### config.mk
export PLATFORM = ihp-sg13g2
export DESIGN_NAME = collision_detector
export DESIGN_NICKNAME = d
export VERILOG_FILES = /design/src/rtl/pacman_pkg.sv /design/src/rtl/ghost_match.sv /design/src/rtl/collision_detector.sv
export SDC_FILE = /design/constraint.sdc
export NUM_CORES = 1
export LEC_CHECK = 0
export ABC_CLOCK_PERIOD_IN_PS = 1500
export BUFFER_PORTS_ARGS = -buffer_cell sg13g2_buf_2
export CORE_UTILIZATION = 53
export CTS_CLUSTER_SIZE = 6
export DETAILED_ROUTE_END_ITERATION = 16
export GPL_TIMING_DRIVEN = 0
export PLACE_DENSITY_LB_ADDON = 0.1
export SYNTH_ARGS = -nofsm -noshare
export SYNTH_HDL_FRONTEND = slang
export SYNTH_SLANG_ARGS = --single-unit
### constraint.sdc
create_clock -name CLOCK_50 -period 1.5 [get_ports CLOCK_50]
set_clock_uncertainty 0.2 [all_clocks]
set_input_delay 0.3 -clock CLOCK_50 [delete_from_list [all_inputs] [get_ports CLOCK_50]]
set_output_delay 0.3 -clock CLOCK_50 [all_outputs]
set_load 0.02 [all_outputs]
### src/rtl/pacman_pkg.sv
// Shared Pac-Man maze types: tile encoding, collision codes, maze defaults and the
// collision detector FSM states.
package pacman_pkg;

    localparam int unsigned DefCols = 28;
    localparam int unsigned DefRows = 31;

    typedef enum logic [1:0] {
        TileEmpty = 2'b00,
        TilePill  = 2'b01,
        TilePower = 2'b10,
        TileWall  = 2'b11
    } tile_t;

    // One-hot codes, consumed by the pill counter and score/ghost logic.
    typedef logic [3:0] collision_t;
    localparam collision_t CollNone  = 4'b0000;
    localparam collision_t CollWall  = 4'b0001;
    localparam collision_t CollPill  = 4'b0010;
    localparam collision_t CollPower = 4'b0100;
    localparam collision_t CollGhost = 4'b1000;

    typedef enum logic [2:0] {
        StIdle,
        StRead,
        StWait,
        StClassify,
        StReport
    } state_t;

    function automatic logic is_edible(input tile_t t);
        return (t == TilePill) || (t == TilePower);
    endfunction

endpackage

### src/rtl/ghost_match.sv
// Combinational check: is any ghost standing on Pac-Man's tile.
module ghost_match #(
    parameter int unsigned NUM_GHOSTS = 4
) (
    input  logic [4:0]              pac_x,
    input  logic [4:0]              pac_y,
    input  logic [5*NUM_GHOSTS-1:0] ghost_x,
    input  logic [5*NUM_GHOSTS-1:0] ghost_y,
    output logic                    hit
);

    always_comb begin
        hit = 1'b0;
        for (int unsigned i = 0; i < NUM_GHOSTS; i++) begin
            if ((ghost_x[5*i +: 5] == pac_x) && (ghost_y[5*i +: 5] == pac_y)) begin
                hit = 1'b1;
            end
        end
    end

endmodule

### src/rtl/collision_detector.sv
// Per-move tile lookup, ghost check, pill clearing and edible tracking for Pac-Man.
// Ghost detection is compiled in only when COLLISION_GHOST_EN is defined.
module collision_detector
    import pacman_pkg::*;
#(
    parameter int unsigned COLS          = DefCols,
    parameter int unsigned ROWS          = DefRows,
    parameter int unsigned NUM_GHOSTS    = 4,
    parameter int unsigned RD_LAT        = 1,
    parameter int unsigned TOTAL_EDIBLES = 244
) (
    input  logic                    CLOCK_50,
    input  logic                    reset,
    input  logic                    move_valid,
    input  logic [4:0]              pac_x,
    input  logic [4:0]              pac_y,
    input  logic [5*NUM_GHOSTS-1:0] ghost_x,
    input  logic [5*NUM_GHOSTS-1:0] ghost_y,
    output logic [9:0]              tile_addr,
    input  logic [1:0]              tile_rdata,
    output logic                    tile_we,
    output logic [1:0]              tile_wdata,
    output logic [3:0]              collision_type,
    output logic                    busy,
    output logic                    level_clear
);

    localparam logic [7:0] WaitLast   = (RD_LAT > 1) ? 8'(RD_LAT - 2) : 8'd0;
    localparam logic [7:0] EdibleInit = 8'(TOTAL_EDIBLES);

    state_t     state_q, state_d;
    logic [4:0] pos_x_q, pos_x_d;
    logic [4:0] pos_y_q, pos_y_d;
    logic       oor_q, oor_d;
    logic [9:0] addr_q, addr_d;
    logic [7:0] wait_cnt_q, wait_cnt_d;
    collision_t code_q, code_d;
    logic       edible_q, edible_d;
    logic [7:0] edible_cnt_q, edible_cnt_d;

    logic       ghost_hit;
    logic       oor_now;
    logic [9:0] addr_now;
    tile_t      tile;

    assign oor_now  = (32'(pac_x) >= COLS) || (32'(pac_y) >= ROWS);
    assign addr_now = 10'(32'(pac_y) * COLS + 32'(pac_x));
    assign tile     = tile_t'(tile_rdata);

`ifdef COLLISION_GHOST_EN
    ghost_match #(
        .NUM_GHOSTS(NUM_GHOSTS)
    ) u_ghost_match (
        .pac_x  (pos_x_q),
        .pac_y  (pos_y_q),
        .ghost_x(ghost_x),
        .ghost_y(ghost_y),
        .hit    (ghost_hit)
    );
`else
    logic unused_ghost;
    assign unused_ghost = ^{ghost_x, ghost_y};
    assign ghost_hit    = 1'b0;
`endif

    always_comb begin
        state_d      = state_q;
        pos_x_d      = pos_x_q;
        pos_y_d      = pos_y_q;
        oor_d        = oor_q;
        addr_d       = addr_q;
        wait_cnt_d   = wait_cnt_q;
        code_d       = code_q;
        edible_d     = edible_q;
        edible_cnt_d = edible_cnt_q;

        unique case (state_q)
            StIdle: begin
                if (move_valid) begin
                    pos_x_d = pac_x;
                    pos_y_d = pac_y;
                    oor_d   = oor_now;
                    addr_d  = oor_now ? 10'd0 : addr_now;
                    state_d = StRead;
                end
            end
            StRead: begin
                wait_cnt_d = 8'd0;
                state_d    = (RD_LAT > 1) ? StWait : StClassify;
            end
            StWait: begin
                if (wait_cnt_q == WaitLast) begin
                    state_d = StClassify;
                end else begin
                    wait_cnt_d = wait_cnt_q + 8'd1;
                end
            end
            StClassify: begin
                // An edible tile under a ghost is still eaten; only the reported code changes.
                edible_d = !oor_q && is_edible(tile);
                if (ghost_hit) begin
                    code_d = CollGhost;
                end else if (oor_q) begin
                    code_d = CollWall;
                end else begin
                    unique case (tile)
                        TilePill:  code_d = CollPill;
                        TilePower: code_d = CollPower;
                        TileWall:  code_d = CollWall;
                        default:   code_d = CollNone;
                    endcase
                end
                state_d = StReport;
            end
            StReport: begin
                if (edible_q && (edible_cnt_q != 8'd0)) begin
                    edible_cnt_d = edible_cnt_q - 8'd1;
                end
                state_d = StIdle;
            end
            default: state_d = StIdle;
        endcase
    end

    always_ff @(posedge CLOCK_50) begin
        if (reset) begin
            state_q      <= StIdle;
            pos_x_q      <= 5'd0;
            pos_y_q      <= 5'd0;
            oor_q        <= 1'b0;
            addr_q       <= 10'd0;
            wait_cnt_q   <= 8'd0;
            code_q       <= CollNone;
            edible_q     <= 1'b0;
            edible_cnt_q <= EdibleInit;
        end else begin
            state_q      <= state_d;
            pos_x_q      <= pos_x_d;
            pos_y_q      <= pos_y_d;
            oor_q        <= oor_d;
            addr_q       <= addr_d;
            wait_cnt_q   <= wait_cnt_d;
            code_q       <= code_d;
            edible_q     <= edible_d;
            edible_cnt_q <= edible_cnt_d;
        end
    end

    assign tile_addr      = addr_q;
    assign tile_wdata     = TileEmpty;
    assign busy           = (state_q != StIdle);
    assign collision_type = (state_q == StReport) ? code_q : CollNone;
    assign tile_we        = (state_q == StReport) && edible_q;
    assign level_clear    = (state_q == StReport) && edible_q && (edible_cnt_q == 8'd1);

endmodule

Yosys cells after proc, flatten, opt, wreduce, memory -nomap -nowiden. Cells that the tools add are included.

Logic and storage cells: 49. Register bits: 35. Output and inout port bits: 19. Input bits: 55.

$mul: 1. Equality and inequality tests: 11. Muxes and demuxes: 9. Add/sub/neg operators: 3. Order comparisons: 2. Reductions and logical operators: 16.

Operators by type and width (count): $pmux W8 S2 (1); $pmux W3 S4 (1); $add A10 B5 Y10 (1); $ge A5 B5 Y1 const B (2); $mux W10 (1); $mux W3 (3); $pmux W3 S3 (1); $add A8 B1 Y8 const B (1); $eq A8 B1 Y1 const B (1); $logic_not A8 Y1 (1); $mul A5 B3 Y8 const B (1); $mux W8 (1); $reduce_and A2 Y1 (4); $reduce_bool A8 Y1 (1); $sub A8 B1 Y8 const B (1); $eq A3 B2 Y1 const B (2); $ne A2 B2 Y1 const B (3); $eq A2 B2 Y1 const B (2); $logic_and A1 B1 Y1 (4); $mux W4 (1); $eq A3 B1 Y1 const B (1); $eq A3 B3 Y1 const B (1); $logic_not A3 Y1 (1); $reduce_bool A3 Y1 (1); other kinds (4) (5).

Depth between registers and ports, before layout. Gate-level depths: netlist of the first run.

Depth after elaboration: 3. Mapped depth: 7. Mapped depth without buffers: 5.

Worst setup path before layout of the first run. OpenSTA, ideal clock, no wires.

Kind: register to output. From: register edible_cnt_q[1]. To: output level_clear. Arrival time: 829 ps. Required time: 1000 ps. Path buffers: 0. Stages on the path, launching flop included: 4. Slack: 171 ps. Cells stage by stage: dfrbpq_1 -> or4_1 -> nor4_2 -> and3_1.

Word-level cells in the longest chain between the ends: 2.

RTL lines: start, declared (RTL line collision_detector.sv:39) `logic [7:0] edible_cnt_q, edible_cnt_d;`; start signal, assigned (RTL line collision_detector.sv:135) `edible_cnt_q <= EdibleInit;`; start signal, assigned (RTL line collision_detector.sv:145) `edible_cnt_q <= edible_cnt_d;`; $eq A8 B1 Y1 (RTL line collision_detector.sv:154) `assign level_clear = (state_q == StReport) && edible_q && (edible_cnt_q == 8'd1);`; $logic_and A1 B1 Y1 (RTL line collision_detector.sv:154); end, declared (RTL line collision_detector.sv:25) `output logic level_clear`.

No other way between the ends.

Final worst setup path of the first run. Same ends and word-level chain as after synthesis.

==> results of run 1 <==
==> cells in the mapped netlist (5+ instances only) <==
cell / n
nor4_1: 10
nand2_1: 8
a21oi_1: 22
nand3_1: 10
nor3_1: 13
dfrbpq_1: 34
xnor2_1: 12
or2_1: 7
nand2b_1: 6
nor2b_1: 6
xor2_1: 5
a22oi_1: 8
nor2_1: 32
inv_1: 16
buf_1: 13
and2_1: 12
o21ai_1: 15
==> how the worst max path moves through the flow <==
stage	cells past startpoint	end	from
2_1_floorplan	3	level_clear	edible_cnt_q[1]
3_3_place_gp	7	tile_addr[9]	pac_x[4]
3_5_place_dp	9	tile_addr[7]	pac_y[1]
4_1_cts	4	level_clear	edible_cnt_q[4]
5_1_grt	4	level_clear	edible_cnt_q[1]
6_report	4	level_clear	edible_cnt_q[1]
==> worst max-delay path: cells and delay by family (launching register included) <==
kind,cells,cell delay (ps)
buffers and inverters,1,80
flip-flops,1,190
AND/OR/NAND/NOR,3,580
==> sequential cells by signal, indices dropped and copies added (netlist names) <==
signal,count
code_q,3
edible_cnt_q,8
edible_q,1
oor_q,1
state_q,3
tile_addr,10
wait_cnt_q,8
==> area by class of cell <==
cell class	instances	area [µm²]
Buffer	15	118
Fill cell	350	2100
Clock inverter	6	32.7
Multi-Input combinational cell	194	2000
Clock buffer	9	131
Sequential cell	34	1670
Inverter	16	87.1
Timing Repair Buffer	58	655
Tie cell	37	269
==> power by group through the flow <==
stage / Clock [mW] / Combinational, mW / Sequential [mW]
global placement: 0 / 0.323 / 1.32
floorplan: 0 / 0.219 / 1.33
detailed placement: 0 / 0.342 / 1.32
finish: 0.451 / 0.385 / 1.31
CTS: 0.464 / 0.390 / 1.30
global route: 0.508 / 0.433 / 1.31
==> kinds of logic (layout without fill, tap and decap cells) <==
group | Yosys count | in the layout | share of synthesized area (%)
AOI/OAI and AO/OA | 51 | 51 | 13.1
buffers and inverters | 32 | 104 | 5.93
muxes | 1 | 1 | 0.471
xor gates and xnor gates | 17 | 17 | 6.40
other | 2 | 37 | 0.377
and+or+nand+nor | 125 | 125 | 30.5
DFF | 34 | 34 | 43.2
==> per-layer routing <==
| layer | share of wire (%) | wire [µm] |
|---|---|---|
| Metal4 | 1.9 | 143 |
| Metal2 | 54 | 4000 |
| Metal5 | 0 | 0 |
| Metal3 | 44 | 3210 |
==> cell usage in the layout, fill, tap and decap left out, types with 9 or more instances in the layout <==
master,netlist,layout
a21oi_1,22,22
and2_1,12,11
buf_1,13,32
buf_2,1,29
buf_4,1,12
dfrbpq_1,34,31
inv_1,16,22
nand3_1,10,10
nor2_1,32,31
nor3_1,13,9
o21ai_1,15,15
tiehi,1,34
xnor2_1,12,12
==> repair_timing <==
item,CTS,global route
gates resized for setup,16,13
setup buffers,13,7
setup endpoints to repair,20,22
pin swaps,9,10
hold endpoints to repair,0,0
==> flow_summary.toml, run 1 <==
[final_layout]
stdcell_area_um2 = 4970
layout-drive-gt1-share_pct = 17.9
areaGrowthSynthToFinish_pct = 28.8
finish.utilization_pct = 70.3
antenna_cells = 0
finalNonFillerCells = 369
nets = 420

[critical_path]
arrival_ps = 1070
crit_path_max_incr_delay_ps = 240
cp.required_ps = 1000
cp_slowest_cell = "or4_1"
worstReg2RegEnd = "tile_addr[8]"
ff2ff_path_depth = 9
r2r-start = "state_q[0]"
endpoint_kind = "output pin"
start_kind = "flop"
crit_fanout = 3
crit_path_cell_trace = "or4_1 > nor4_2 > and3_1 > buf_8"
rrSetupSlack_ps = 40
critPathKind = "flop to output pin"

[cts]
clock_path_buffers = 2
cts_tree = "done"
cts_num_sinks = 34
holdBufCountCts = 0
cts_inserted_buffers = 9
clk_pin_slew_ps = 40
clockRootBuffer = "buf_4"
clkLatencyLatePin_ps = 220
htreeDepth = 3

[timing]
slew_viol_final = 0
post-route-period-util_pct = 105
layout_setup_ws_ps = -67.6
max_freq_mhz = 638
hold_viol_final = 0
rsz0062_at_grt = "yes"
tightest_slew_ps = 327
maxSlewHeadroom_pct = 87.0
setup_viol = 1
drv_fanout = 0
period_minus_slack_ps = 1570
tns_ps = -67.6
hold-worst-slack_ps = 65.2

[grt]
grt_pass1_vias = 2075
grtUsagemetal3_pct = 11.4
top_usage_layer = "Metal2"
grt_util_metal2_pct = 19.3
grt_max_degree = 9
use_metal4_pct = 0
grt_pass1_wl_um = 11900
grt.overflow.total = 0
antenna_found_initial = 0
grt.total_usage_pct = 7.45

[power_and_ir_drop]
seq_power_share_pct = 61.0
p_sw_share_pct = 21.9
vdd_ir_drop_max_mv = 5.67
leakagePower_nw = 160
p_comb_share_pct = 18.0
internal-power_mw = 1.68
p_clk_share_pct = 21.0
p_per_area_nw_per_um2 = 432
power_mw = 2.15
power.switching_mw = 0.469

[die]
die-area_um2 = 14500
num_rows = 22
tapCellCount = 0
fp.dieW_um = 120
die_h_um = 120
start_util_pct = 54.6
io_pins = 74
core_um2 = 7070

[synthesis]
seq_area_frac_synth_pct = 43.2
synth_top_area_share_pct = 43.2
ys.flop_type = "dfrbpq_1"
ys_types = 34
postSynthAreaPerCell_um2 = 14.7
synth_seq_cells = 34
synth_area_leader_cell = "dfrbpq_1"
synth_warnings = 1
synth_cells = 262
synth_area_um2 = 3860
yosys-top-cells-area = "dfrbpq_1 43%, nor2_1 6.0%, a21oi_1 5.2%"

[detailed_routing]
ant_nets = 0
drcViolationCount = 0
viasPerCell = 5.52
drtIter0Drc = 78
route.vias.total = 2038
finalWirelength_um = 7360
wl_per_cell_um = 19.9
first_pass_iters = 4

[placed_design]
dp_cells = 339
dpl.hpwl_um = 5480
io_buffers = 28
place_ws_ps = -187
placed_area_um2 = 4470
place_congestion = 0.481

[hold_path]
worstHoldPathCells = 3
hp-class = "input port to flop"
hold-path-endpoint = "tile_addr[0]"
hold_start = "pac_x[0]"

[run_status]
status = "complete, but fails checks"
violations = "negative setup slack"

[job]
maxCapViolations = 0
Note: power is estimated with default switching activity, not from simulation.
==> inputs of run 2 (changes only) <==
--- a/config.mk
+++ b/config.mk
@@ -11,7 +11,7 @@
 export CTS_CLUSTER_SIZE = 6
 export DETAILED_ROUTE_END_ITERATION = 16
 export GPL_TIMING_DRIVEN = 0
-export PLACE_DENSITY_LB_ADDON = 0.1
+export PLACE_DENSITY = 0.83
 export SYNTH_ARGS = -nofsm -noshare
 export SYNTH_HDL_FRONTEND = slang
 export SYNTH_SLANG_ARGS = --single-unit
==> run 2 against run 1 <==
Critical path depth up 2. Sequential cell count unchanged. Non-clock buffer count rose by 8. Sequential power barely moved. Fmax increased by 3.0%. Hold slack got worse by 6.4 ps. Critical path type unchanged. First-iteration DRC count is 68% higher. The run still ends with negative setup slack unresolved. Worst setup slack better by 45 ps. Global-route usage increased by 0.25 points. Wire length increased by 8.1%. Largest power group unchanged.
==> flow_summary.toml, run 2 (synthesis gave the netlist of run 1 again) <==
[timing]
period_minus_slack_ps = 1520
slew_viol_final = 0
rsz0062_at_grt = "yes"
hold-worst-slack_ps = 58.7
post-route-period-util_pct = 101
drv_fanout = 0
layout_setup_ws_ps = -22.1
setup_viol = 1
hold_viol_final = 0
tightest_slew_ps = 357
maxSlewHeadroom_pct = 85.8
max_freq_mhz = 657

[cts]
clockRootBuffer = "buf_4"
clk_pin_slew_ps = 40
clock_path_buffers = 2
holdBufCountCts = 0
cts_tree = "done"
cts_inserted_buffers = 9
htreeDepth = 3
cts_num_sinks = 34
clkLatencyLatePin_ps = 230

[critical_path]
crit_top_cell = "buf_8"
arrival_ps = 1020
start_kind = "flop"
crit_fanout = 4
cp_slowest_cell = "dfrbpq_2"
critPathKind = "flop to output pin"
endpoint_kind = "output pin"
crit_path_max_incr_delay_ps = 200
crit_path_cell_trace = "buf_8 > nor2_2 > and2_2 > and2_1 > and3_1 > buf_8"
cp.required_ps = 1000

[detailed_routing]
route.vias.total = 2121
route.metal4.wl_um = 313
finalWirelength_um = 7950
drtIter0Drc = 131
ant_nets = 0
metal2_length_um = 4660
first_pass_iters = 4
viasPerCell = 5.63
drcViolationCount = 0
wl_per_cell_um = 21.1
routed-wl-metal3_um = 2980

[power_and_ir_drop]
power.switching_mw = 0.491
seq_power_share_pct = 59.7
p_clk_share_pct = 20.9
p_comb_share_pct = 19.4
p_sw_share_pct = 22.4
vdd_ir_drop_max_mv = 4.42
p_per_area_nw_per_um2 = 441
internal-power_mw = 1.70
leakagePower_nw = 160

[run_status]
violations = "negative setup slack"
status = "complete, but fails checks"

[final_layout]
largest_reg_flops = 10
final_cell_mix = "42 x buf_1, 34 x tiehi, 32 x nor2_1, 30 x dfrbpq_1, 27 x buf_2"
finish.utilization_pct = 70.4
layout-drive-gt1-share_pct = 15.9
stdcell_area_um2 = 4970
areaGrowthSynthToFinish_pct = 28.9
nets = 428
fillers = 343
final_common_cell = "buf_1"
antenna_cells = 0

[die]
core_um2 = 7070
die_h_um = 120
io_pins = 74
die-area_um2 = 14500
tapCellCount = 0
start_util_pct = 54.6
fp.dieW_um = 120
num_rows = 22

[grt]
grt.overflow.total = 0
grt.total_usage_pct = 7.70
grt_max_degree = 9
grt_pass1_vias = 2086
antenna_found_initial = 0
grt_pass1_wl_um = 12400

[placed_design]
place_congestion = 0.484
io_buffers = 28
placed_area_um2 = 4470
dpl.hpwl_um = 5830
place_ws_ps = -189

[job]
maxCapViolations = 0

[hold_path]
hp-class = "input port to flop"
==> run 2: what timing repair did <==
action	in CTS	in global routing
setup buffers	10	17
pin swaps	7	13
resized for setup	10	13
setup endpoints to repair	20	16
==> run 2: per-stage QoR <==
step / TNS, ps / std cells / total power, mW
final: -22.1 / 377 / 2.19
after global routing: -216 / 377 / 2.28
after CTS: -75.7 / 362 / 2.13
after detailed placement: -1500 / 339 / 1.66
after global placement: -102 / 325 / 1.64
after floorplan: 0 / 297 / 1.55
==> run 2: final timing paths <==
check	from	endpoint	slack, ps	cells past startpoint
max	state_q[0]	level_clear	-20	6
min	pac_x[1]	tile_addr[1]	60	3
max reg2reg	state_q[0]	tile_addr[4]	40	10
min reg2reg	state_q[2]	state_q[0]	80	1
==> run 2: area by class of cell <==
class / count / area [µm²] / area share (%)
multi-input cells: 194 / 1960 / 39.5
repair buffers: 67 / 711 / 14.3
clock buffers: 9 / 131 / 2.63
plain buffers: 14 / 103 / 2.08
clock inverters: 6 / 32.7 / 0.657
inverters: 16 / 87.1 / 1.75
flip-flops and latches: 34 / 1670 / 33.6
tie cells: 37 / 269 / 5.40
==> run 2: routing by layer <==
layer	vias up	track usage, %	share of wire [%]
Metal1	1117	-	-
Metal2	952	21.8	59
Metal3	52	10.2	37
Metal4	0	0.264	3.9
Metal5	-	0	0
==> run 2: power by group through the flow <==
stage | Combinational (mW) | Clock, mW | Sequential [mW]
floorplan | 0.219 | 0 | 1.33
global placement | 0.323 | 0 | 1.32
detailed placement | 0.347 | 0 | 1.32
CTS | 0.357 | 0.466 | 1.30
global route | 0.469 | 0.505 | 1.31
finish | 0.426 | 0.458 | 1.31
==> run 2: critical path, delay by kind of cell, from the launching register on <==
family        cells  cell delay [ps]
simple gates      4              440
flops             1              200
buf+inv           2              160
